Note: the PDK is modified. The flow below ran on IHP SG13G2 with a modified .lib file, in which the cells' delays, pin capacitances and power were randomly rescaled. The results are therefore not those of the original IHP SG13G2. The other PDK files (.lef, .gds, wire RC) are unchanged.

File: src/rtl/pc_stack_unit_if.sv
// Control/status bundle of the PC and return-stack unit.
// Master drives the control inputs, slave is the unit itself.
interface pc_stack_unit_if;
  logic [9:0] D_IN;
  logic       PC_LD;
  logic       PC_INC;
  logic       CALL;
  logic       RET;
  logic       INTR;
  logic       ERR_CLR;
  logic [9:0] PC_COUNT;
  logic [9:0] TOS;
  logic       FULL;
  logic       EMPTY;
  logic       OVF;
  logic       UNF;
  logic       INT_ACK;

  modport master (
    output D_IN, PC_LD, PC_INC, CALL,
    output RET, INTR, ERR_CLR,
    input  PC_COUNT, TOS, FULL, EMPTY,
    input  OVF, UNF, INT_ACK
  );

  modport slave (
    input  D_IN, PC_LD, PC_INC, CALL,
    input  RET, INTR, ERR_CLR,
    output PC_COUNT, TOS, FULL, EMPTY,
    output OVF, UNF, INT_ACK
  );
endinterface

File: src/rtl/pc_stack_unit.sv
// Program counter with a DEPTH-entry return-address LIFO,
// interrupt entry and sticky overflow/underflow flags.
module pc_stack_unit #(
  parameter int         DEPTH    = 8,
  parameter logic [9:0] INTR_VEC = 10'h3FF
) (
  input  logic           CLK,
  input  logic           RST_N,
  pc_stack_unit_if.slave bus
);

  localparam int AW = (DEPTH > 1) ? $clog2(DEPTH) : 1;
  localparam int CW = $clog2(DEPTH + 1);
  localparam logic [CW-1:0] FULL_CNT = CW'(DEPTH);

  logic [9:0]    stack [DEPTH];
  logic [CW-1:0] count;
  logic [9:0]    pc;
  logic          ovf;
  logic          unf;
  logic          int_ack;

  logic          full;
  logic          empty;
  logic [AW-1:0] top_idx;
  logic [AW-1:0] wr_idx;
  logic [9:0]    pc_inc;

  logic act_intr;
  logic act_ld;
  logic act_call;
  logic act_ret;
  logic act_inc;

  logic       push;
  logic       pop;
  logic [9:0] push_val;
  logic [9:0] pc_next;

  assign full    = (count == FULL_CNT);
  assign empty   = (count == '0);
  assign top_idx = AW'(count - CW'(1));
  assign wr_idx  = AW'(count);
  assign pc_inc  = pc + 10'd1;

  // Resolve priority up front so the decode below is one-hot.
  assign act_intr = bus.INTR;
  assign act_ld   = bus.PC_LD  & ~bus.INTR;
  assign act_call = bus.CALL   & ~bus.INTR & ~bus.PC_LD;
  assign act_ret  = bus.RET    & ~bus.INTR & ~bus.PC_LD
                  & ~bus.CALL;
  assign act_inc  = bus.PC_INC & ~bus.INTR & ~bus.PC_LD
                  & ~bus.CALL  & ~bus.RET;

  always_comb begin
    push     = 1'b0;
    pop      = 1'b0;
    push_val = pc;
    pc_next  = pc;
    unique case (1'b1)
      act_intr: begin
        push     = 1'b1;
        push_val = pc;
        pc_next  = INTR_VEC;
      end
      act_ld: pc_next = bus.D_IN;
      act_call: begin
        push     = 1'b1;
        push_val = pc_inc;
        pc_next  = bus.D_IN;
      end
      act_ret: begin
        pop = 1'b1;
        if (!empty) pc_next = stack[top_idx];
      end
      act_inc: pc_next = pc_inc;
      default: ;
    endcase
  end

  always_ff @(posedge CLK or negedge RST_N) begin
    if (!RST_N) begin
      pc      <= '0;
      count   <= '0;
      ovf     <= 1'b0;
      unf     <= 1'b0;
      int_ack <= 1'b0;
    end else begin
      pc      <= pc_next;
      int_ack <= act_intr;
      ovf     <= (ovf & ~bus.ERR_CLR) | (push & full);
      unf     <= (unf & ~bus.ERR_CLR) | (pop & empty);
      if (push && !full)
        count <= count + CW'(1);
      else if (pop && !empty)
        count <= count - CW'(1);
    end
  end

  // Entries need no reset: count gates every read.
  always_ff @(posedge CLK) begin
    if (RST_N && push && !full)
      stack[wr_idx] <= push_val;
  end

  assign bus.PC_COUNT = pc;
  assign bus.TOS      = empty ? 10'd0 : stack[top_idx];
  assign bus.FULL     = full;
  assign bus.EMPTY    = empty;
  assign bus.OVF      = ovf;
  assign bus.UNF      = unf;
  assign bus.INT_ACK  = int_ack;

endmodule

File: src/flat_wrapper.sv
// flat-port wrapper written by rule: the top's interface ports become plain ports
module pc_stack_unit_flat 
#(
  parameter int         DEPTH    = 8,
  parameter logic [9:0] INTR_VEC = 10'h3FF
)
  (CLK, RST_N, bus_D_IN, bus_PC_LD, bus_PC_INC, bus_CALL, bus_RET, bus_INTR, bus_ERR_CLR, bus_PC_COUNT, bus_TOS, bus_FULL, bus_EMPTY, bus_OVF, bus_UNF, bus_INT_ACK);
  pc_stack_unit_if bus_i ();
  input  logic CLK;
  input  logic RST_N;
  input wire logic [$bits(bus_i.D_IN)-1:0] bus_D_IN;
  input wire logic [$bits(bus_i.PC_LD)-1:0] bus_PC_LD;
  input wire logic [$bits(bus_i.PC_INC)-1:0] bus_PC_INC;
  input wire logic [$bits(bus_i.CALL)-1:0] bus_CALL;
  input wire logic [$bits(bus_i.RET)-1:0] bus_RET;
  input wire logic [$bits(bus_i.INTR)-1:0] bus_INTR;
  input wire logic [$bits(bus_i.ERR_CLR)-1:0] bus_ERR_CLR;
  output wire logic [$bits(bus_i.PC_COUNT)-1:0] bus_PC_COUNT;
  output wire logic [$bits(bus_i.TOS)-1:0] bus_TOS;
  output wire logic [$bits(bus_i.FULL)-1:0] bus_FULL;
  output wire logic [$bits(bus_i.EMPTY)-1:0] bus_EMPTY;
  output wire logic [$bits(bus_i.OVF)-1:0] bus_OVF;
  output wire logic [$bits(bus_i.UNF)-1:0] bus_UNF;
  output wire logic [$bits(bus_i.INT_ACK)-1:0] bus_INT_ACK;
  assign bus_i.D_IN = bus_D_IN;
  assign bus_i.PC_LD = bus_PC_LD;
  assign bus_i.PC_INC = bus_PC_INC;
  assign bus_i.CALL = bus_CALL;
  assign bus_i.RET = bus_RET;
  assign bus_i.INTR = bus_INTR;
  assign bus_i.ERR_CLR = bus_ERR_CLR;
  assign bus_PC_COUNT = bus_i.PC_COUNT;
  assign bus_TOS = bus_i.TOS;
  assign bus_FULL = bus_i.FULL;
  assign bus_EMPTY = bus_i.EMPTY;
  assign bus_OVF = bus_i.OVF;
  assign bus_UNF = bus_i.UNF;
  assign bus_INT_ACK = bus_i.INT_ACK;
  pc_stack_unit #(.DEPTH(DEPTH), .INTR_VEC(INTR_VEC)) u_core (.CLK(CLK), .RST_N(RST_N), .bus(bus_i));
endmodule
File: config.mk
export PLATFORM = ihp-sg13g2
export DESIGN_NAME = pc_stack_unit_flat
export DESIGN_NICKNAME = d
export VERILOG_FILES = /design/src/rtl/pc_stack_unit_if.sv /design/src/rtl/pc_stack_unit.sv /design/src/flat_wrapper.sv
export SDC_FILE = /design/constraint.sdc
export NUM_CORES = 1
export LEC_CHECK = 0
export BUFFER_PORTS_ARGS = -buffer_cell sg13g2_buf_4
export CAP_MARGIN = 15
export CORE_AREA = 18 18 175 209
export CTS_BUF_LIST = sg13g2_buf_8
export CTS_CLUSTER_SIZE = 6
export DETAILED_ROUTE_END_ITERATION = 8
export DIE_AREA = 0 0 193 227
export LIB_FILES = /design/modified/sg13g2_stdcell_typ_1p20V_25C.lib
export PLACE_DENSITY = 0.56
export SLEW_MARGIN = 10
export SYNTH_ARGS = -nofsm -noshare
export SYNTH_HDL_FRONTEND = slang
export SYNTH_SLANG_ARGS = --single-unit
File: constraint.sdc
create_clock -name CLK -period 1.2 [get_ports CLK]
set_input_delay 0.18 -clock CLK [delete_from_list [all_inputs] [get_ports CLK]]
set_output_delay 0.18 -clock CLK [all_outputs]
set_load 0.05 [all_outputs]
File: ihp-sg13g2_excerpts/config.mk
# Some lines of ihp-sg13g2/config.mk
# The design's config.mk overrides what is set with ?=.
export DONT_USE_CELLS += \
sg13g2_lgcp_1 \
sg13g2_sighold \
sg13g2_slgcp_1 \
sg13g2_dfrbp_2
export CORE_MARGIN ?= 17.5
export PLACE_DENSITY ?= 0.65
export MIN_ROUTING_LAYER    ?= Metal2
export MAX_ROUTING_LAYER    ?= Metal5
File: ihp-sg13g2_excerpts/tech.lef
# Some lines of ihp-sg13g2/lef/sg13g2_tech.lef
LAYER Metal1
  TYPE ROUTING ;
  DIRECTION HORIZONTAL ;
  PITCH 0.42 ;
  WIDTH 0.16 ;
END Metal1
LAYER Metal2
  TYPE ROUTING ;
  DIRECTION VERTICAL ;
  PITCH 0.48 ;
  WIDTH 0.20 ;
END Metal2
LAYER Metal3
  TYPE ROUTING ;
  DIRECTION HORIZONTAL ;
  PITCH 0.42 ;
  WIDTH 0.20 ;
END Metal3
LAYER Metal4
  TYPE ROUTING ;
  DIRECTION VERTICAL ;
  PITCH 0.48 ;
  WIDTH 0.20 ;
END Metal4
LAYER Metal5
  TYPE ROUTING ;
  DIRECTION HORIZONTAL ;
  PITCH 0.42 ;
  WIDTH 0.20 ;
END Metal5
# Some lines of ihp-sg13g2/lef/sg13g2_stdcell.lef
SITE CoreSite
  CLASS CORE ;
  SIZE 0.48 BY 3.78 ;
END CoreSite
File: ihp-sg13g2_excerpts/setRC.tcl
# Some lines of ihp-sg13g2/setRC.tcl
# Resistance in kohm and capacitance in pF, per um of wire. Final timing uses extracted values instead.
set_layer_rc -layer Metal2 -resistance 2.53519E-03 -capacitance 1.69121E-04
set_layer_rc -layer Metal3 -resistance 1.54329E-03 -capacitance 1.82832E-04
set_layer_rc -layer Metal4 -resistance 6.31424E-04 -capacitance 1.66454E-04
set_layer_rc -layer Metal5 -resistance 6.84051E-04 -capacitance 8.57431E-05
set_wire_rc -signal -resistance 2.07259E-03 -capacitance 1.73072E-04
set_wire_rc -clock -resistance 2.48603E-03 -capacitance 1.44812E-04
File: ihp-sg13g2_excerpts/modified/cells.lib
/* Modified .lib (not the original IHP SG13G2 values) */
/* An excerpt, not the whole library; the values are the modified ones that the flow read. It holds,
   for a selection of cell families, the type with the most total area after synthesis (run 1). Some
   cells of the worst setup path after layout (run 1) are included. Some of that path's arcs have
   their delay table, with only the index points near the path's slews and loads. Where several
   tables fit an arc's edges, the slowest sets its delay; tables that set no delay on this path are
   left out. Further tables are examples, with their first few index points only. Other cells,
   attributes and tables are omitted. */
/* /design/modified/sg13g2_stdcell_typ_1p20V_25C.lib (modified) */
library (sg13g2_stdcell_typ_1p20V_25C) {
  delay_model : table_lookup;
  capacitive_load_unit (1,pf);
  leakage_power_unit : "1pW";
  time_unit : "1ns";
  voltage_unit : "1V";
  nom_voltage : 1.2;
  power_lut_template (POWER_7x7ds1) {
    variable_1 : input_transition_time;
    variable_2 : total_output_net_capacitance;
  }
  lu_table_template (TIMING_DELAY_7x7ds1) {
    variable_1 : input_net_transition;
    variable_2 : total_output_net_capacitance;
  }
  power_lut_template (passive_POWER_7x1ds1) {
    variable_1 : input_transition_time;
  }
  cell (sg13g2_a21oi_1) {
    area : 9.072;
    cell_leakage_power : 220.941;
    pin (Y) {
      direction : "output";
      function : "!((A1*A2)+B1)";
      timing () {
        related_pin : "B1";
        timing_sense : negative_unate;
        timing_type : combinational;
        when : "(A1 * !A2)";
        cell_fall (TIMING_DELAY_7x7ds1) {
          index_1 ("0.0966, 0.174");
          index_2 ("0.001, 0.0234");
          values ( \
            "0.043608, 0.119318", \
            "0.055086, 0.153469" \
          );
        }
      }
      internal_power () {
        related_pin : "B1";
        rise_power (POWER_7x7ds1) {
          index_1 ("0.0186, 0.0966");
          index_2 ("0.001, 0.0234");
          values ( \
            "0.00242526, 0.00290915", \
            "0.00236097, 0.00264001" \
          );
        }
      }
    }
    pin (A1) {
      direction : "input";
      capacitance : 0.00319476;
      rise_capacitance : 0.00316508;
      fall_capacitance : 0.00322444;
    }
    pin (A2) {
      direction : "input";
      capacitance : 0.00323246;
      rise_capacitance : 0.00328157;
      fall_capacitance : 0.00318335;
    }
    pin (B1) {
      direction : "input";
      capacitance : 0.00305099;
      rise_capacitance : 0.00312573;
      fall_capacitance : 0.00297626;
    }
  }
  cell (sg13g2_a221oi_1) {
    area : 14.5152;
    pin (Y) {
      direction : "output";
      function : "!((A1*A2)+(B1*B2)+C1)";
      timing () {
        related_pin : "A2";
        timing_sense : negative_unate;
        timing_type : combinational;
        when : "(A1 * B1 * !B2 * !C1)";
        cell_rise (TIMING_DELAY_7x7ds1) {
          index_1 ("0.0186, 0.0966");
          index_2 ("0.001, 0.0234");
          values ( \
            "0.117435, 0.315096", \
            "0.147399, 0.346305" \
          );
        }
      }
    }
    pin (A1) {
      direction : "input";
      capacitance : 0.00314454;
      rise_capacitance : 0.00311773;
      fall_capacitance : 0.00317136;
    }
    pin (A2) {
      direction : "input";
      capacitance : 0.00318262;
      rise_capacitance : 0.00323381;
      fall_capacitance : 0.00313144;
    }
    pin (B1) {
      direction : "input";
      capacitance : 0.0031;
      rise_capacitance : 0.00309118;
      fall_capacitance : 0.00310882;
    }
    pin (B2) {
      direction : "input";
      capacitance : 0.00320183;
      rise_capacitance : 0.00327036;
      fall_capacitance : 0.0031333;
    }
    pin (C1) {
      direction : "input";
      capacitance : 0.00302725;
      rise_capacitance : 0.00310937;
      fall_capacitance : 0.00294514;
    }
  }
  cell (sg13g2_and2_1) {
    area : 9.072;
    cell_leakage_power : 134.858;
    pin (X) {
      direction : "output";
      function : "(A*B)";
      timing () {
        related_pin : "A";
        timing_sense : positive_unate;
        timing_type : combinational;
        cell_rise (TIMING_DELAY_7x7ds1) {
          index_1 ("0.0186, 0.0966");
          index_2 ("0.001, 0.0234, 0.039");
          values ( \
            "0.0636456, 0.129679, 0.171634", \
            "0.0945477, 0.161515, 0.203397" \
          );
        }
      }
    }
    pin (A) {
      direction : "input";
      capacitance : 0.00274596;
      rise_capacitance : 0.00274792;
      fall_capacitance : 0.002744;
    }
    pin (B) {
      direction : "input";
      capacitance : 0.00273901;
      rise_capacitance : 0.00279666;
      fall_capacitance : 0.00268136;
    }
  }
  cell (sg13g2_buf_1) {
    area : 7.2576;
    cell_leakage_power : 100.388;
    pin (X) {
      direction : "output";
      function : "A";
    }
    pin (A) {
      direction : "input";
      capacitance : 0.00341772;
      rise_capacitance : 0.00346202;
      fall_capacitance : 0.00337342;
    }
  }
  cell (sg13g2_buf_16) {
    area : 45.36;
    pin (X) {
      direction : "output";
      function : "A";
      timing () {
        related_pin : "A";
        timing_sense : positive_unate;
        timing_type : combinational;
        cell_rise (TIMING_DELAY_7x7ds1) {
          index_1 ("0.0186, 0.0966");
          index_2 ("0.001, 0.3744, 0.624");
          values ( \
            "0.0397384, 0.0922588, 0.123542", \
            "0.0664631, 0.119831, 0.151048" \
          );
        }
      }
    }
    pin (A) {
      direction : "input";
      capacitance : 0.0257453;
      rise_capacitance : 0.0261771;
      fall_capacitance : 0.0253136;
    }
  }
  cell (sg13g2_buf_4) {
    area : 14.5152;
    pin (X) {
      direction : "output";
      function : "A";
      timing () {
        related_pin : "A";
        timing_sense : positive_unate;
        timing_type : combinational;
        cell_fall (TIMING_DELAY_7x7ds1) {
          index_1 ("0.0186, 0.0966, 0.174");
          index_2 ("0.001, 0.0936");
          values ( \
            "0.0443357, 0.0899187", \
            "0.07089, 0.117189", \
            "0.0884127, 0.136193" \
          );
        }
      }
    }
    pin (A) {
      direction : "input";
      capacitance : 0.00559025;
      rise_capacitance : 0.00582739;
      fall_capacitance : 0.00535312;
    }
  }
  cell (sg13g2_buf_8) {
    area : 23.5872;
    pin (X) {
      direction : "output";
      function : "A";
      timing () {
        related_pin : "A";
        timing_sense : positive_unate;
        timing_type : combinational;
        cell_rise (TIMING_DELAY_7x7ds1) {
          index_1 ("0.0186, 0.0966");
          index_2 ("0.001, 0.1872");
          values ( \
            "0.039668, 0.0913848", \
            "0.0665117, 0.119063" \
          );
        }
      }
    }
    pin (A) {
      direction : "input";
      capacitance : 0.0129343;
      rise_capacitance : 0.0131504;
      fall_capacitance : 0.0127183;
    }
  }
  cell (sg13g2_dfrbpq_1) {
    area : 48.9888;
    cell_leakage_power : 454.359;
    pin (Q) {
      direction : "output";
      function : "IQ";
    }
    pin (CLK) {
      direction : "input";
      capacitance : 0.00379446;
      rise_capacitance : 0.00406801;
      fall_capacitance : 0.00347532;
      internal_power () {
        rise_power (passive_POWER_7x1ds1) {
          index_1 ("0.0186, 0.0966, 0.174");
          values ( \
            "0.0156865, 0.0151379, 0.0151754" \
          );
        }
      }
    }
    pin (D) {
      direction : "input";
      capacitance : 0.00194488;
      rise_capacitance : 0.00193106;
      fall_capacitance : 0.00195872;
    }
    pin (RESET_B) {
      direction : "input";
      capacitance : 0.00696872;
      rise_capacitance : 0.00698233;
      fall_capacitance : 0.00695738;
    }
    ff (IQ,IQN) {
      clear : "RESET_B'";
      clocked_on : "CLK";
      next_state : "D";
    }
  }
  cell (sg13g2_dfrbpq_2) {
    area : 50.8032;
    pin (Q) {
      direction : "output";
      function : "IQ";
      timing () {
        related_pin : "CLK";
        timing_sense : non_unate;
        timing_type : rising_edge;
        cell_rise (TIMING_DELAY_7x7ds1) {
          index_1 ("0.0186, 0.0966, 0.174");
          index_2 ("0.001, 0.0468");
          values ( \
            "0.167479, 0.239245", \
            "0.205028, 0.276785", \
            "0.230715, 0.302456" \
          );
        }
      }
    }
    pin (CLK) {
      direction : "input";
      capacitance : 0.00380731;
      rise_capacitance : 0.00408133;
      fall_capacitance : 0.00348762;
    }
    pin (D) {
      direction : "input";
      capacitance : 0.00194989;
      rise_capacitance : 0.00193626;
      fall_capacitance : 0.00196354;
    }
    pin (RESET_B) {
      direction : "input";
      capacitance : 0.00702909;
      rise_capacitance : 0.00704328;
      fall_capacitance : 0.00701726;
    }
    ff (IQ,IQN) {
      clear : "RESET_B'";
      clocked_on : "CLK";
      next_state : "D";
    }
  }
  cell (sg13g2_inv_1) {
    area : 5.4432;
    cell_leakage_power : 74.9738;
    pin (Y) {
      direction : "output";
      function : "!(A)";
      timing () {
        related_pin : "A";
        timing_sense : negative_unate;
        timing_type : combinational;
        cell_rise (TIMING_DELAY_7x7ds1) {
          index_1 ("0.0186, 0.0966");
          index_2 ("0.001, 0.0234, 0.039");
          values ( \
            "0.0213873, 0.0882928, 0.133262", \
            "0.0414267, 0.132474, 0.179236" \
          );
        }
      }
    }
    pin (A) {
      direction : "input";
      capacitance : 0.00381371;
      rise_capacitance : 0.00388254;
      fall_capacitance : 0.00374489;
    }
  }
  cell (sg13g2_mux4_1) {
    area : 38.1024;
    cell_leakage_power : 739.31;
    pin (X) {
      direction : "output";
      function : "(A0*(!S0*!S1))+(A1*(S0*!S1))+(A2*(!S0*S1))+(A3*(S0*S1))";
      timing () {
        related_pin : "S0";
        timing_sense : negative_unate;
        timing_type : combinational;
        when : "(A2 * !A3 * S1)";
        cell_fall (TIMING_DELAY_7x7ds1) {
          index_1 ("0.0186, 0.0966, 0.174");
          index_2 ("0.001, 0.0234");
          values ( \
            "0.173403, 0.245443", \
            "0.208641, 0.280556", \
            "0.23112, 0.302956" \
          );
        }
      }
      internal_power () {
        related_pin : "S1";
        rise_power (POWER_7x7ds1) {
          index_1 ("0.0186, 0.0966, 0.174");
          index_2 ("0.001, 0.0234");
          values ( \
            "0.00736211, 0.00765831", \
            "0.00765257, 0.00801135", \
            "0.0079218, 0.00819316" \
          );
        }
      }
    }
    pin (A0) {
      direction : "input";
      capacitance : 0.00283805;
      rise_capacitance : 0.0028824;
      fall_capacitance : 0.0027937;
    }
    pin (A1) {
      direction : "input";
      capacitance : 0.00281493;
      rise_capacitance : 0.00285656;
      fall_capacitance : 0.00277332;
    }
    pin (A2) {
      direction : "input";
      capacitance : 0.00283667;
      rise_capacitance : 0.00287926;
      fall_capacitance : 0.00279409;
    }
    pin (A3) {
      direction : "input";
      capacitance : 0.00289967;
      rise_capacitance : 0.00294106;
      fall_capacitance : 0.00285826;
    }
    pin (S0) {
      direction : "input";
      capacitance : 0.00841376;
      rise_capacitance : 0.0100273;
      fall_capacitance : 0.00680024;
    }
    pin (S1) {
      direction : "input";
      capacitance : 0.00511841;
      rise_capacitance : 0.00517477;
      fall_capacitance : 0.00506206;
    }
  }
  cell (sg13g2_nand2_1) {
    area : 7.2576;
    cell_leakage_power : 93.4324;
    pin (Y) {
      direction : "output";
      function : "!(A*B)";
      timing () {
        related_pin : "A";
        timing_sense : negative_unate;
        timing_type : combinational;
        cell_rise (TIMING_DELAY_7x7ds1) {
          index_1 ("0.0186, 0.0966");
          index_2 ("0.001, 0.0234, 0.039");
          values ( \
            "0.0161298, 0.0616708, 0.0923682", \
            "0.031031, 0.0919542, 0.123747" \
          );
        }
      }
    }
    pin (A) {
      direction : "input";
      capacitance : 0.00372285;
      rise_capacitance : 0.00377666;
      fall_capacitance : 0.00366904;
    }
    pin (B) {
      direction : "input";
      capacitance : 0.00384177;
      rise_capacitance : 0.00399388;
      fall_capacitance : 0.00368966;
    }
  }
  cell (sg13g2_nor2_1) {
    area : 7.2576;
    cell_leakage_power : 89.5574;
    pin (Y) {
      direction : "output";
      function : "!(A+B)";
      timing () {
        related_pin : "A";
        timing_sense : negative_unate;
        timing_type : combinational;
        cell_rise (TIMING_DELAY_7x7ds1) {
          index_1 ("0.0186, 0.0966");
          index_2 ("0.001, 0.0234");
          values ( \
            "0.0352362, 0.14525", \
            "0.0551129, 0.171394" \
          );
        }
      }
    }
    pin (A) {
      direction : "input";
      capacitance : 0.00334475;
      rise_capacitance : 0.0033134;
      fall_capacitance : 0.0033761;
    }
    pin (B) {
      direction : "input";
      capacitance : 0.00321097;
      rise_capacitance : 0.00329205;
      fall_capacitance : 0.00312987;
    }
  }
  cell (sg13g2_o21ai_1) {
    area : 9.072;
    cell_leakage_power : 145.636;
    pin (Y) {
      direction : "output";
      function : "!((A1+A2)*B1)";
      timing () {
        related_pin : "A1";
        timing_sense : negative_unate;
        timing_type : combinational;
        cell_rise (TIMING_DELAY_7x7ds1) {
          index_1 ("0.0186, 0.0966");
          index_2 ("0.001, 0.0234, 0.039");
          values ( \
            "0.0608258, 0.203501, 0.301195", \
            "0.086767, 0.232989, 0.330942" \
          );
        }
      }
    }
    pin (A1) {
      direction : "input";
      capacitance : 0.00360756;
      rise_capacitance : 0.00370667;
      fall_capacitance : 0.00350844;
    }
    pin (A2) {
      direction : "input";
      capacitance : 0.00357444;
      rise_capacitance : 0.00377447;
      fall_capacitance : 0.00337442;
    }
    pin (B1) {
      direction : "input";
      capacitance : 0.0034343;
      rise_capacitance : 0.00353059;
      fall_capacitance : 0.00333801;
    }
  }
  cell (sg13g2_or2_1) {
    area : 9.072;
    cell_leakage_power : 165.449;
    pin (X) {
      direction : "output";
      function : "(A+B)";
      timing () {
        related_pin : "A";
        timing_sense : positive_unate;
        timing_type : combinational;
        cell_rise (TIMING_DELAY_7x7ds1) {
          index_1 ("0.0186, 0.0966");
          index_2 ("0.001, 0.0234");
          values ( \
            "0.0529847, 0.115001", \
            "0.0879186, 0.150426" \
          );
        }
      }
    }
    pin (A) {
      direction : "input";
      capacitance : 0.00298719;
      rise_capacitance : 0.00297575;
      fall_capacitance : 0.00299861;
    }
    pin (B) {
      direction : "input";
      capacitance : 0.00277952;
      rise_capacitance : 0.00284224;
      fall_capacitance : 0.00271678;
    }
  }
  cell (sg13g2_tiehi) {
    area : 7.2576;
    cell_leakage_power : 65.6147;
    pin (L_HI) {
      direction : "output";
      function : "1";
    }
  }
  cell (sg13g2_xnor2_1) {
    area : 14.5152;
    cell_leakage_power : 338.895;
    pin (Y) {
      direction : "output";
      function : "!(A^B)";
      timing () {
        related_pin : "A";
        timing_sense : non_unate;
        timing_type : combinational;
        cell_rise (TIMING_DELAY_7x7ds1) {
          index_1 ("0.0186, 0.0966, 0.174");
          index_2 ("0.001, 0.0234");
          values ( \
            "0.0435169, 0.149132", \
            "0.0655502, 0.174866", \
            "0.0792378, 0.197094" \
          );
        }
      }
    }
    pin (A) {
      direction : "input";
      capacitance : 0.00618397;
      rise_capacitance : 0.00622048;
      fall_capacitance : 0.00614746;
    }
    pin (B) {
      direction : "input";
      capacitance : 0.00559714;
      rise_capacitance : 0.00562057;
      fall_capacitance : 0.00557371;
    }
  }
}
(results with the modified .lib)
-- Yosys cells after proc, flatten, opt, wreduce, memory -nomap -nowiden
Memories as Yosys holds them, arrays and structs flattened.
Index checks and enable logic that the tools add are counted.
Widths: inputs -> output; s select.
- register bits: 17
- bits in latches: 0
- memory bits (writable): 80
- ROM bits: 0
- input bits: 18
- output and inout port bits: 25
- logic and storage cells: 54
- memories: 1
- memories (memory ; words ; bits a word ; read ports ; clocked after Yosys merged registers in ; write ports ; line ; RTL):
    u_core.stack ; 8 ; 10 ; 1 ; 0 ; 1 ; pc_stack_unit.sv:16 ; logic [9:0] stack [DEPTH];
- add/subtract/negate cells: 3
- $mul: 0
- div/mod/pow operators: 0
- magnitude comparators: 0
- equality and inequality tests: 2
- shifts and indexed selects: 0
- multiplexer cells: 10
- bitwise logic cells: 21
- reduce and logical (&&, ||, !) cells: 12
- operator list (cell ; number):
    $pmux 10 s4 ; 1
    $mux 10 ; 3
    $and 1x1->1 ; 14
    $add 10x1->10 const B ; 1
    $mux 4 ; 2
    $not 1->1 ; 5
    $add 4x1->4 const B ; 1
    $eq 4x4->1 const B ; 1
    $logic_and 1x1->1 ; 4
    $logic_not 4->1 ; 1
    $mux 1 ; 4
    $reduce_bool 4->1 ; 1
    $reduce_or 2->1 ; 2
    $sub 4x1->4 const B ; 1
    $logic_not 1->1 ; 2
    $ne 2x2->1 const B ; 1
    $or 1x1->1 ; 2
    $reduce_and 2->1 ; 1
    $reduce_bool 2->1 ; 1

-- Depth between registers and ports, before layout
Gate-level depths: netlist (run 1).
- depth after elaboration: 9
- depth in mapped cells: 8
- mapped depth without buffers: 5

-- Worst setup path before layout (run 1)
No wires, ideal clock.
- path type: flip-flop to flip-flop
- from: reg u_core.pc[1] (netlist: u_core.bus.PC_COUNT[1])
- to: mem u_core.stack[7][7]
- setup time: 130 ps
- data arrival time: 1161 ps
- required time: 1070 ps
- slack: -91 ps
- cell stages (with the launch flop): 6
- buffers on the path: 0
- clock period less this slack: 1291 ps
- path through: dfrbpq_1 nand4_1 nor4_2 nand3_1 xnor2_1 a21oi_1
- word-level cells in the longest chain between the ends: 2
- ends and longest elaborated chain (element ; line ; RTL):
    start, declared ; pc_stack_unit.sv:18 ; logic [9:0] pc;
    start signal, assigned ; pc_stack_unit.sv:89 ; pc <= pc_next;
    $add 10x1->10 ; pc_stack_unit.sv:44 ; assign pc_inc = pc + 10'd1;
    $mux 10 ; pc_stack_unit.sv:60 ; unique case (1'b1)
    end, declared ; pc_stack_unit.sv:16 ;
No other way between the ends.

-- Worst setup path in the final report (run 1)
- from: reg u_core.count[0]
- to: out bus_TOS[7]
- word-level cells in the longest chain between the ends: 3
- elaborated cells on any way between the ends: 4
- classes of those cells: add/sub (1); mux (1); reduce/logical (1); memory (1)
- ends and longest elaborated chain (element ; line ; RTL):
    start, declared ; pc_stack_unit.sv:17 ; logic [CW-1:0] count;
    start signal, assigned ; pc_stack_unit.sv:94 ; count <= count + CW'(1);
    start signal, assigned ; pc_stack_unit.sv:96 ; count <= count - CW'(1);
    $sub 4x1->4 ; pc_stack_unit.sv:42 ; assign top_idx = AW'(count - CW'(1));
    $mem_v2 8x10 ; - ;
    $mux 10 * ; pc_stack_unit.sv:107 ; assign bus.TOS = empty ? 10'd0 : stack[top_idx];
    end, declared ; flat_wrapper.sv:19 ; output wire logic [$bits(bus_i.TOS)-1:0] bus_TOS;
Mark *: on every way between the ends. The rest lies on a longest branch, timed or not.

-- The excerpt's cells in the synthesized netlist (run 1)
- instances and area (cell ; number ; area (um^2)):
    dfrbpq_1 ; 97 ; 4751.9
    mux4_1 ; 16 ; 609.6
    a21oi_1 ; 58 ; 526.2
    nor2_1 ; 70 ; 508.0
    nand2_1 ; 52 ; 377.4
    o21ai_1 ; 41 ; 372.0
    xnor2_1 ; 18 ; 261.3
    buf_1 ; 32 ; 232.2
    a221oi_1 ; 13 ; 188.7
    inv_1 ; 19 ; 103.4
    and2_1 ; 4 ; 36.3
    or2_1 ; 4 ; 36.3
    tiehi ; 1 ; 7.3
    other types (18) ; 87 ; 993.8
    all cells ; 512 ; 9004.4

-- Worst setup path after layout (run 1), arc by arc
Loads are pin plus wire capacitance. Wire resistance can move a delay away from a plain table lookup.
- path type: flip-flop to output port
- launch clock arrival: 0.1856 ns
- arcs (cell ; pins ; edges ; input wire delay (ns) ; input slew (ns) ; fanout ; output load (pF) ; cell delay (ns)):
    dfrbpq_2 ; CLK -> Q ; rise -> rise ; 0.0000 ; 0.0259 ; 1 ; 0.0142 ; 0.1917
    buf_8 ; A -> X ; rise -> rise ; 0.0002 ; 0.0421 ; 5 ; 0.0967 ; 0.0722
    buf_16 ; A -> X ; rise -> rise ; 0.0022 ; 0.0434 ; 6 ; 0.0716 ; 0.0577
    mux4_1 ; S0 -> X ; rise -> fall ; 0.0012 ; 0.0225 ; 3 ; 0.0127 ; 0.2128
    a221oi_1 ; A2 -> Y ; fall -> rise ; 0.0001 ; 0.0602 ; 1 ; 0.0065 ; 0.1821
    a21oi_1 ; B1 -> Y ; rise -> fall ; 0.0001 ; 0.1466 ; 1 ; 0.0080 ; 0.0791
    buf_4 ; A -> X ; fall -> fall ; 0.0001 ; 0.0710 ; 1 ; 0.0546 ; 0.0879
- data arrival time: 1.0744 ns
- required time: 1.0200 ns
- slack: -0.0544 ns

(results with the modified .lib)
==> metrics.md, run 1 <==
| Metric | Value |
|---|---|
| Number of distinct standard cells referenced by the synthesized netlist | `31` |
| Wire length of the first global-routing pass | `30.5 mm` |
| Largest net degree at the start of global routing | `17` |
| Busiest grt layer | `Metal2` |
| Maximum operating frequency | `between 700 and 800 MHz` |
| Vias per inst | `5.99` |
| Min Clock Period, post-route | `between 1000 and 1500 ps` |
| Clock tree from TritonCTS | `built` |
| # rows | `50` |
| Overall die height | `227 um` |
| Antenna-violating nets left | `0` |
| Max_slew headroom | `87.6%` |
| Number of register bits inferred by synthesis | `between 90 and 100` |
| Hold Buf Count CTS | `0` |
| Result of the run | `finished with violations` |
| Width of the die | `193 um` |
| Area inside the core boundary | `roughly 30000 um^2` |
| Die area | `between 40000 and 50000 um^2` |
| Maximum buffer depth of the clock tree | `2` |
| # Max-Cap Violations | `0` |
| Crit Path Max Fanout | `6` |
| Via count of the first global-routing pass | `4424` |
| Total iterations of the first detailed-routing run | `4` |
| Top cell type's share of synthesized area | `approximately 53%` |
| Total wire length | `19.4 mm` |
| Final count of pins violating max slew | `0` |
| Maximum ir drop on the vdd rail | `0.0172 V` |
| Overall power after layout | `18.5 mW` |
| Synth-to-layout area growth | `28.2%` |
| Unrepaired setup endpoints after global routing | `yes` |
| Hpwl dp | `15.0 mm` |
| Starting utilization of the core area | `30.4%` |
| Fraction of final layout cells sized beyond drive strength 1 | `17.1%` |
| Synthesized area per cell | `17.6 um^2` |
| Final number of hold-violating endpoints | `0` |
| Post-route worst setup slack | `-54.4 ps` |
| Type of the worst setup path | `flip-flop to output pin` |
| DRT iter0 DRCs | `171` |
| Placed cells | `roughly 670` |
| Crit-path cells | `buf_8 -> buf_16 -> mux4_1 -> a221oi_1 -> a21oi_1 -> buf_4` |
| Gr ovfl total | `0` |
| I/O pin count | `43` |
| Main area contributors after synthesis | `sg13g2_dfrbpq_1, sg13g2_mux4_1, sg13g2_a21oi_1` |
| Leak pwr | `1330 nW` |
| Pin slew with the least headroom to its limit | `312 ps` |
| Post-synthesis sequential area ratio | `a little over half` |
| Average detailed-routed wire length per instance | `26.5 um` |
| Worst Path Required | `1020 ps` |
| Buffers on Ports | `42` |
| Setup crit end kind | `output pin` |
| Clock latency on the worst-skew pair | `about 190 ps` |
| Routability cong. | `0.436` |
| Crit share post-route | `105%` |
| Pwr Density | `1610 nW/um^2` |
| Setup skew after layout | `4.97 ps` |
| Final-stage net count | `737` |
| Final setup violation count | `4` |
| Number of buffers created by CTS | `17` |
| Cell taking the most area after synthesis | `sg13g2_dfrbpq_1` |
| Antenna violations before repair | `0` |
| Worst hold-check path type | `input pin to flip-flop` |
| Total number of tap cells | `0` |
| H-tree depth reported by CTS | `4` |
| Buffer type at the clock tree root | `sg13g2_buf_8` |
| Startpoint Class | `flip-flop` |
| Largest stage delay on the critical path | `around 210 ps` |
| Global-route track usage on Metal3 | `9.00%` |
| All-Layer GR Usage | `approximately 6.2%` |
| Metal4 capacity usage during global routing | `less than 1%` |
| Worst hold slack | `around 91 ps` |
| Number of max-fanout violations in the final report | `1` |
| Detailed-route DRC error count | `0` |
| Ant diodes | `0` |
| Mapped Area | `~9000 um^2` |
| Clock-pin slew reported for the worst setup and hold paths after clock tree synthesis | `30 ps` |
| Metal2 Use GR | `16.2%` |
| Cell count after synthesis | `512` |
| Filler instances | `1881` |
| Critical path data arrival time | `approximately 1100 ps` |
| Via count of the routed design | `4385` |
| Violations in the final reports | `max-fanout violations, negative setup slack` |
| Final std cells w/o fill | `~730` |
| Warnings from Yosys | `1` |
| Slowest cell on the critical path | `sg13g2_mux4_1` |
| Count of clock tree sinks | `97` |
## worst paths after layout
check / startpoint / end / slack (ps) / cells after the start
setup / recovery: u_core.count[0] / bus_TOS[7] / -50 / 6
hold / removal: bus_INTR / u_core.bus.INT_ACK / 90 / 1
setup reg to reg: u_core.count[0] / u_core.bus.PC_COUNT[7] / 70 / 9
hold reg to reg: u_core.stack[5][2] / u_core.stack[5][2] / 270 / 2
max in group asynchronous: RST_N / u_core.bus.PC_COUNT[6] / 580 / 3
min in group asynchronous: RST_N / u_core.bus.PC_COUNT[1] / 180 / 1
## final cells by class
cell class,count,area [um^2],area share [%]
clock buffer,17,401,3.47
timing repair buffer,147,1690,14.6
multi-input combinational,357,3920,34.0
clock inverter,15,81.6,0.707
tie,80,581,5.03
inverter,19,103,0.896
sequential,97,4760,41.3
## report_power, final
group | internal [mW] | switching, mW
logic | 3.45 | 3.24
registers | 8.80 | 0.502
clock network | 1.46 | 1.08
## layout by cell type, fill, tap and decap left out, types with 2 or more instances in the layout
master / n
sg13g2_dfrbpq_1: 90
sg13g2_tiehi: 80
sg13g2_nor2_1: 67
sg13g2_buf_1: 66
sg13g2_a21oi_1: 58
sg13g2_nand2_1: 50
sg13g2_buf_4: 42
sg13g2_o21ai_1: 41
sg13g2_inv_1: 34
sg13g2_buf_8: 29
sg13g2_buf_2: 25
sg13g2_xnor2_1: 18
sg13g2_mux4_1: 16
sg13g2_a221oi_1: 13
sg13g2_a22oi_1: 12
sg13g2_nand3_1: 11
sg13g2_mux2_1: 8
sg13g2_nand2b_1: 7
sg13g2_nor3_1: 7
sg13g2_dfrbpq_2: 7
sg13g2_nor2b_2: 5
sg13g2_nand4_1: 5
sg13g2_nor4_1: 4
sg13g2_nor2_2: 4
sg13g2_nor2b_1: 4
sg13g2_and2_1: 4
sg13g2_nor4_2: 3
sg13g2_or2_1: 3
sg13g2_mux2_2: 3
sg13g2_nor3_2: 2
sg13g2_nand2_2: 2
sg13g2_nand3b_1: 2
sg13g2_a21o_1: 2
sg13g2_buf_16: 2
## synth_stat cells (all sizes together)
cell    instances
dfrbpq         97
nor2           71
a21oi          58
nand2          52
o21ai          41
buf            38
inv            19
xnor2          18
mux4           16
a221oi         13
a22oi          12
mux2           11
nand3          11
nor2b           9
nor3            9
nand2b          7
nor4            7
nand4           5
and2            4
or2             4
a21o            2
nand3b          2
and3            1
and4            1
or3             1
or4             1
tiehi           1
xor2            1
## sequential cells by signal, indices dropped and copies added, names as in the netlist
register	flops
u_core.bus.INT_ACK	1
u_core.bus.OVF	1
u_core.bus.PC_COUNT	10
u_core.bus.UNF	1
u_core.count	4
u_core.stack	80
## repair_timing
action	4_1_cts	5_1_grt
setup buffers	14	15
endpoints found under the hold margin	0	0
endpoints found under the setup margin	12	49
pin swaps	11	11
resized for setup	23	22
cloned	0	0
## per-stage QoR
step	utilization [%]	area, um^2	setup TNS (ps)	worst slack [ps]
finish	39.0	11500	-130	-54.4
global route	39.0	11500	-835	-142
CTS	38.4	11300	-396	-72.6
detailed placement	35.9	10600	0	15.7
global placement	35.9	10600	0	18.9
floorplan	-	9590	0	22.8
## cells by family after synthesis
logic type | after synthesis | share of synthesized area, %
buf+inv | 57 | 4.33
xor+xnor | 19 | 3.06
compound gates | 126 | 13.8
simple gates | 185 | 17.0
mux | 27 | 8.99
flops | 97 | 52.8
other cells | 1 | 0.0806
## metal layers
layer,vias to the layer above,routed length (um)
Metal1,2232,-
Metal2,2030,10400
Metal3,123,8090
Metal4,0,893
Metal5,-,0
## critical path, delay by kind of cell, from the launching register on
kind / cells / cell delay, ps
flops: 1 / 190
mux: 1 / 210
buf+inv: 3 / 220
compound gates: 2 / 260
Power figures use the tool's default switching activity.
==> inputs of run 2 (changes only) <==
Settings changed: CAP_MARGIN 15 to 0, PLACE_DENSITY 0.56 to not set.
(results with the modified .lib)
==> run 2 against run 1 <==
  * The flow still finishes with violations (max-fanout violations, negative setup slack)
  * Via count shrank 2.6%
  * Combinational power grew 2%
  * Register-to-register slack lost 20 ps
  * Clock skew shrank 2.7 ps
  * Non-clock buffer count shrank 8
  * Critical path depth grew 2
  * First-iteration DRC count grew 24%
  * Final area grew 0.17%
  * Worst hold slack lost 1.4 ps
  * Fmax grew 2.5%
  * Flip-flop and latch count is the same
  * Critical path type unchanged
  * Highest routed layer unchanged
==> metrics.md, run 2 (same netlist as run 1, synthesis figures left out) <==
| Metric | Value |
|---|---|
| Crit Path Max Fanout | `8 (+2)` |
| Total number of tap cells | `0 (unchanged)` |
| Placed cells | `670 (-0.59%)` |
| All-Layer GR Usage | `5.69% (-0.47 points)` |
| Width of the die | `193 um (unchanged)` |
| Total wire length | `18.3 mm (-5.7%)` |
| # rows | `50 (unchanged)` |
| DRT iter0 DRCs | `212 (+24%)` |
| Worst hold-check path type | `input pin to flip-flop` |
| Ant diodes | `0 (unchanged)` |
| Worst R2R Start | `u_core.count[0]` |
| Clock tree from TritonCTS | `built` |
| Final standard cell utilization of the core | `39.1% (+0.067 points)` |
| Die area | `43800 um^2 (unchanged)` |
| Clock latency on the worst-skew pair | `190 ps (about the same)` |
| Violations in the final reports | `max-fanout violations, negative setup slack` |
| Number of max-fanout violations in the final report | `1 (unchanged)` |
| Area inside the core boundary | `29600 um^2 (unchanged)` |
| CP top delay family | `buffers and inverters` |
| Most common cell after layout, fill and taps aside | `sg13g2_dfrbpq_1` |
| Vias per inst | `5.90 (-1.6%)` |
| Maximum operating frequency | `817 MHz (+2.5%)` |
| Overall die height | `227 um (unchanged)` |
| Type of the worst setup path | `flip-flop to output pin` |
| I/O pin count | `43 (unchanged)` |
| HP Start | `bus_INTR` |
| Setup skew after layout | `2.32 ps (-2.65 ps)` |
| Maximum ir drop on the vdd rail | `0.0362 V (+110%)` |
| Hpwl dp | `14.1 mm (-6.3%)` |
| Pin slew with the least headroom to its limit | `297 ps (-14.7 ps)` |
| Largest net degree at the start of global routing | `17 (unchanged)` |
| Count of clock tree sinks | `97 (unchanged)` |
| Wire length of the first global-routing pass | `28.4 mm (-6.9%)` |
| Via count of the first global-routing pass | `4278 (-3.3%)` |
| Flip-flop count of the largest register, all copies and words added | `80 (unchanged)` |
| Gr ovfl total | `0 (unchanged)` |
| Result of the run | `finished with violations` |
| Slowest cell on the critical path | `sg13g2_dfrbpq_2` |
| Post-route worst setup slack | `-23.6 ps (+30.8 ps)` |
| Hold Buf Count CTS | `0 (unchanged)` |
| Startpoint Class | `flip-flop` |
| Worst hold path stage count | `1 (unchanged)` |
| # Max-Cap Violations | `0 (unchanged)` |
| Synth-to-layout area growth | `28.4%` |
| Final std cells w/o fill | `724 (-1.1%)` |
| Detailed-routing wirelength on Metal2 | `9.82 mm (-5.8%)` |
| Antenna-violating nets left | `0 (unchanged)` |
| Length of routed Metal3 wiring | `7.83 mm (-3.2%)` |
| Register-to-register setup slack | `50 ps (-20 ps)` |
| Antenna violations before repair | `0 (unchanged)` |
| Crit-path cells | `buf_8 -> buf_16 -> mux2_1 -> nor2_1 -> o21ai_1 -> nand3_1 -> nor2_2 -> buf_4` |
| Filler instances | `1853 (-1.5%)` |
| Sum of Metal4 wire segment lengths after detailed routing | `658 um (-26%)` |
| Via count of the routed design | `4269 (-2.6%)` |
| Critical path data arrival time | `1040 ps (-30 ps)` |
| Buf/Inv on CP | `3 (unchanged)` |
| Crit share post-route | `102% (-2.6 points)` |
| H-tree depth reported by CTS | `4 (unchanged)` |
| Starting utilization of the core area | `30.4% (unchanged)` |
| Fraction of final layout cells sized beyond drive strength 1 | `18.2% (+1.2 points)` |
| Leak pwr | `1340 nW (+0.44%)` |
| Endpoint of the most critical register-to-register path | `u_core.bus.PC_COUNT[0]` |
| Unrepaired setup endpoints after global routing | `yes` |
| Routability cong. | `0.438 (+0.55%)` |
| Final number of hold-violating endpoints | `0 (unchanged)` |
| Buffers on Ports | `42 (unchanged)` |
| Average detailed-routed wire length per instance | `25.3 um (-4.6%)` |
| Register name with the most flops | `u_core.stack` |
| Detailed-route DRC error count | `0 (unchanged)` |
| Number of buffers created by CTS | `17 (unchanged)` |
| Overall power after layout | `18.7 mW (+0.82%)` |
| Maximum buffer depth of the clock tree | `2 (unchanged)` |
| Most frequent cells in the layout | `sg13g2_dfrbpq_1, sg13g2_tiehi, sg13g2_nor2_1, sg13g2_a21oi_1, sg13g2_buf_1` |
| Largest stage delay on the critical path | `200 ps (about the same)` |
| Min Clock Period, post-route | `1220 ps (-30.8 ps)` |
| Worst Path Required | `1020 ps (about the same)` |
| Pwr Density | `1620 nW/um^2 (+0.65%)` |
| Max_slew headroom | `88.1% (+0.59 points)` |
| Footprint of the multi-input gates | `3930 um^2 (about the same)` |
| Buffer type at the clock tree root | `sg13g2_buf_8` |
| Worst hold slack | `89.7 ps (-1.39 ps)` |
| Hold Crit Endpoint | `u_core.bus.INT_ACK` |
| Final-stage net count | `729 (-1.1%)` |
| Setup crit end kind | `output pin` |
| Final setup violation count | `4 (unchanged)` |
| Area of all sequential standard cells | `4770 um^2 (about the same)` |
| Final count of pins violating max slew | `0 (unchanged)` |
| Total iterations of the first detailed-routing run | `6 (+2)` |
| Final Cell Area | `11600 um^2 (+0.17%)` |
| Area post-placement | `10600 um^2 (-0.21%)` |
| Uppermost metal layer occupied by signal nets | `Metal4` |
| Reg2Reg Depth | `8 (-1)` |
| Clock-pin slew reported for the worst setup and hold paths after clock tree synthesis | `30 ps (about the same)` |
## run 2: changes by cell type in the layout (fill, tap and decap cells not counted), sizes merged
cell and delta:
buf -8
## run 2: final cells by class
| type | count | share of cell area, % |
|---|---|---|
| repair buffers | 139 | 14.7 |
| flip-flops and latches | 97 | 41.2 |
| inverters | 19 | 0.926 |
| multi-input cells | 357 | 34.0 |
| tie cells | 80 | 5.02 |
| clock buffers | 17 | 3.47 |
| clock inverters | 15 | 0.706 |
## run 2: repair_timing
| action | 4_1_cts | 5_1_grt |
|---|---|---|
| endpoints found under the hold margin | 0 | 0 |
| resized for setup | 33 | 21 |
| pin swaps | 5 | 13 |
| endpoints found under the setup margin | 11 | 22 |
| setup buffers | 6 | 17 |
## run 2: report_power, final
part           switching, mW  internal, mW
clock                   1.08          1.46
combinational           3.23          3.58
sequential             0.521          8.80
## run 2: worst max path at each step
stage	start	endpoint	slack [ps]	cells past startpoint
after detailed placement	bus_CALL	u_core.stack[7][2]	60	6
after global placement	bus_CALL	u_core.stack[2][2]	70	6
after global routing	u_core.count[1]	bus_TOS[9]	-100	6
after floorplan	u_core.count[0]	bus_TOS[5]	20	7
after CTS	u_core.count[0]	bus_TOS[3]	-50	7
final	u_core.count[0]	bus_TOS[0]	-20	8
## run 2: worst register-to-register path, stage by stage, from the launching register on
cell             delay [ps]
sg13g2_dfrbpq_2         200
sg13g2_buf_8             70
sg13g2_buf_1             90
sg13g2_nor4_2           150
sg13g2_buf_1             80
sg13g2_a21oi_1           70
sg13g2_nor2b_1          160
sg13g2_buf_8            100
sg13g2_a22oi_1           90
## run 2: per-stage QoR
step / setup TNS (ps) / setup WS (ps)
floorplan: 0 / 22.8
global placement: 0 / 69.7
detailed placement: 0 / 56.9
CTS: -164 / -47.9
global route: -712 / -96.0
finish: -60.2 / -23.6
## run 2: routing by layer
layer / track usage, % / up-vias
Metal4: 0.0803 / 0
Metal5: 0 / -
Metal2: 14.5 / 1947
Metal1: - / 2214
Metal3: 8.77 / 108
==> inputs of run 3 (changes only) <==
--- a/config.mk
+++ b/config.mk
@@ -15,2 +15,3 @@
 export LIB_FILES = /design/modified/sg13g2_stdcell_typ_1p20V_25C.lib
+export PLACE_DENSITY_LB_ADDON = 0.15
 export SLEW_MARGIN = 10
==> constraint.sdc (replaced) <==
create_clock -name CLK -period 1.2 [get_ports CLK]
set_input_delay 0.24 -clock CLK [delete_from_list [all_inputs] [get_ports CLK]]
set_output_delay 0.24 -clock CLK [all_outputs]
set_load 0.05 [all_outputs]
(results with the modified .lib)
==> run 3 against run 2 <==
  * Largest power group unchanged
  * First-iteration DRC count down 6.6%
  * Die area is the same
  * Clock-buffer cell count unchanged
  * Clock power is 2% higher
  * The run still ends with max-fanout violations, negative setup slack unresolved
  * Sequential share of layout area is 1.2 points lower
  * Largest cell class unchanged
  * Critical path type unchanged
==> metrics.md, run 3 (same netlist as run 1, synthesis figures left out) <==
| Metric | Value |
|---|---|
| Result of the run | `finished with violations` |
| Violations in the final reports | `max-fanout violations, negative setup slack` |
| Sum of negative setup slack | `-948 ps (-888 ps)` |
| Via count of the first global-routing pass | `4425 (+3.4%)` |
| Footprint of the multi-input gates | `3960 um^2 (+0.79%)` |
| Setup slack at placement | `-14.5 ps (-71.5 ps)` |
| Antenna-violating nets left | `0 (unchanged)` |
| Total iterations of the first detailed-routing run | `4 (-2)` |
| Unrepaired setup endpoints after global routing | `yes` |
| Buffers on Ports | `42 (unchanged)` |
| Worst hold slack | `149 ps (+59.3 ps)` |
| Final standard cell utilization of the core | `40.3% (+1.2 points)` |
| Leak pwr | `1320 nW (-1.6%)` |
| Crit-path cells | `buf_8 -> buf_16 -> buf_2 -> mux4_1 -> mux2_1 -> nor2b_2 -> buf_8` |
| Antenna violations before repair | `0 (unchanged)` |
| # rows | `50 (unchanged)` |
| Detailed-route DRC error count | `0 (unchanged)` |
| Vias per inst | `5.85 (-0.80%)` |
| Internal Power | `14.3 mW (+3.2%)` |
| All-Layer GR Usage | `6.26% (+0.57 points)` |
| Clock-pin slew reported for the worst setup and hold paths after clock tree synthesis | `30 ps (about the same)` |
| Final count of pins violating max slew | `0 (unchanged)` |
| Worst hold-check path type | `input pin to flip-flop` |
| Number of buffers created by CTS | `17 (unchanged)` |
| I/O pin count | `43 (unchanged)` |
| Clock latency on the worst-skew pair | `190 ps (about the same)` |
| Final std cells w/o fill | `749 (+3.5%)` |
| Ant diodes | `0 (unchanged)` |
| Width of the die | `193 um (unchanged)` |
| Register name with the most flops | `u_core.stack` |
| Pwr Density | `1620 nW/um^2 (+0.30%)` |
| Gr ovfl total | `0 (unchanged)` |
| Crit share post-route | `110% (+8.2 points)` |
| DRT iter0 DRCs | `198 (-6.6%)` |
| Type of the worst setup path | `flip-flop to output pin` |
| Count of clock tree sinks | `97 (unchanged)` |
| Synth-to-layout area growth | `32.4%` |
| Maximum ir drop on the vdd rail | `0.0147 V (-59%)` |
| Hold Buf Count CTS | `0 (unchanged)` |
| Setup skew after layout | `4.81 ps (+2.49 ps)` |
| Slowest cell on the critical path | `sg13g2_mux4_1` |
| Total number of tap cells | `0 (unchanged)` |
| Worst Path Required | `960 ps (-60 ps)` |
| Final setup violation count | `12 (+8)` |
| Starting utilization of the core area | `30.4% (unchanged)` |
| Maximum operating frequency | `756 MHz (-7.5%)` |
| Sw Share | `26.0% (+0.13 points)` |
| H-tree depth reported by CTS | `4 (unchanged)` |
| Seq pwr share | `48.4% (-1.5 points)` |
| Largest net degree at the start of global routing | `17 (unchanged)` |
| Final-stage net count | `754 (+3.4%)` |
| Number of max-fanout violations in the final report | `1 (unchanged)` |
| Overall die height | `227 um (unchanged)` |
| Max_slew headroom | `87.4% (-0.73 points)` |
| Average detailed-routed wire length per instance | `26.9 um (+6.4%)` |
| Setup crit end kind | `output pin` |
| Buffer type at the clock tree root | `sg13g2_buf_8` |
| Clock tree from TritonCTS | `built` |
| Filler instances | `1846 (-0.38%)` |
| Wire length of the first global-routing pass | `30.7 mm (+8.4%)` |
| # Max-Cap Violations | `0 (unchanged)` |
| Most common cell after layout, fill and taps aside | `sg13g2_dfrbpq_1` |
| Switching Power | `5.02 mW (+3.9%)` |
| Area inside the core boundary | `29600 um^2 (unchanged)` |
| Hpwl dp | `15.4 mm (+9.5%)` |
| Startpoint Class | `flip-flop` |
| Comb pwr share | `38.2% (+1.7 points)` |
| Pin slew with the least headroom to its limit | `316 ps (+18.3 ps)` |
| CP most frequent cell | `sg13g2_buf_8` |
| Area of all sequential standard cells | `4760 um^2 (about the same)` |
| Crit Path Max Fanout | `6 (-2)` |
| Total wire length | `20.1 mm (+10%)` |
| Min Clock Period, post-route | `1320 ps (+98.8 ps)` |
| Routability cong. | `0.437 (-0.14%)` |
| Placed cells | `684 (+2.1%)` |
| Die area | `43800 um^2 (unchanged)` |
| Final number of hold-violating endpoints | `0 (unchanged)` |
| Most frequent cells in the layout | `sg13g2_dfrbpq_1, sg13g2_tiehi, sg13g2_nor2_1, sg13g2_buf_1, sg13g2_a21oi_1` |
| Via count of the routed design | `4381 (+2.6%)` |
| Fraction of final layout cells sized beyond drive strength 1 | `21.0% (+2.7 points)` |
| Maximum buffer depth of the clock tree | `2 (unchanged)` |
| Largest stage delay on the critical path | `210 ps (about the same)` |
| Post-route worst setup slack | `-122 ps (-98.8 ps)` |
| Clock share of power | `13.4% (-0.2 points)` |
| Critical path data arrival time | `1080 ps (+40 ps)` |
| Flip-flop count of the largest register, all copies and words added | `80 (unchanged)` |
run 3: worst paths after layout:
path | startpoint | endpoint | slack [ps] | depth (start not counted)
min | bus_INTR | u_core.bus.INT_ACK | 150 | 1
max | u_core.count[0] | bus_TOS[6] | -120 | 7
max in group asynchronous | RST_N | u_core.bus.PC_COUNT[6] | 450 | 3
min in group asynchronous | RST_N | u_core.bus.PC_COUNT[2] | 230 | 1
max reg2reg | u_core.count[1] | u_core.bus.PC_COUNT[9] | 30 | 10
min reg2reg | u_core.stack[6][5] | u_core.stack[6][5] | 270 | 2
run 3: routing by layer:
| layer | share of wire [%] | track usage [%] | wire, um | up-vias |
|---|---|---|---|---|
| Metal5 | 0 | 0 | 0 | - |
| Metal4 | 3.2 | 0 | 645 | 0 |
| Metal3 | 44 | 9.87 | 8760 | 78 |
| Metal2 | 53 | 15.7 | 10700 | 2039 |
| Metal1 | - | - | - | 2264 |
run 3: stage by stage:
step / power [mW] / instance area, um^2
floorplan: 13.0 / 9610
global placement: 15.1 / 10700
detailed placement: 15.1 / 10700
CTS: 18.8 / 11700
global route: 20.1 / 11900
finish: 19.3 / 11900
run 3: power groups by stage:
stage	clock (mW)	sequential [mW]	combinational [mW]
finish	2.59	9.34	7.39
global route	2.76	9.45	7.90
CTS	2.64	9.35	6.78
detailed placement	0	9.38	5.74
global placement	0	9.37	5.70
floorplan	0	9.26	3.74
run 3: area by class of cell:
type / instances / share of cell area (%)
clock buffers: 17 / 3.36
clock inverters: 15 / 0.685
inverters: 19 / 0.928
multi-input cells: 357 / 33.2
flip-flops and latches: 97 / 40.0
tie cells: 80 / 4.87
repair buffers: 164 / 17.0
run 3: what timing repair did:
item                                    CTS  global route
resized for setup                        46            27
endpoints found under the setup margin   17            36
pin swaps                                11            12
setup buffers                            29            15
run 3: worst max-delay path, delay by kind of cell (launching register included):
kind | cells | cell delay (ps)
mux | 2 | 350
simple gates | 1 | 90
flops | 1 | 200
buf+inv | 4 | 250
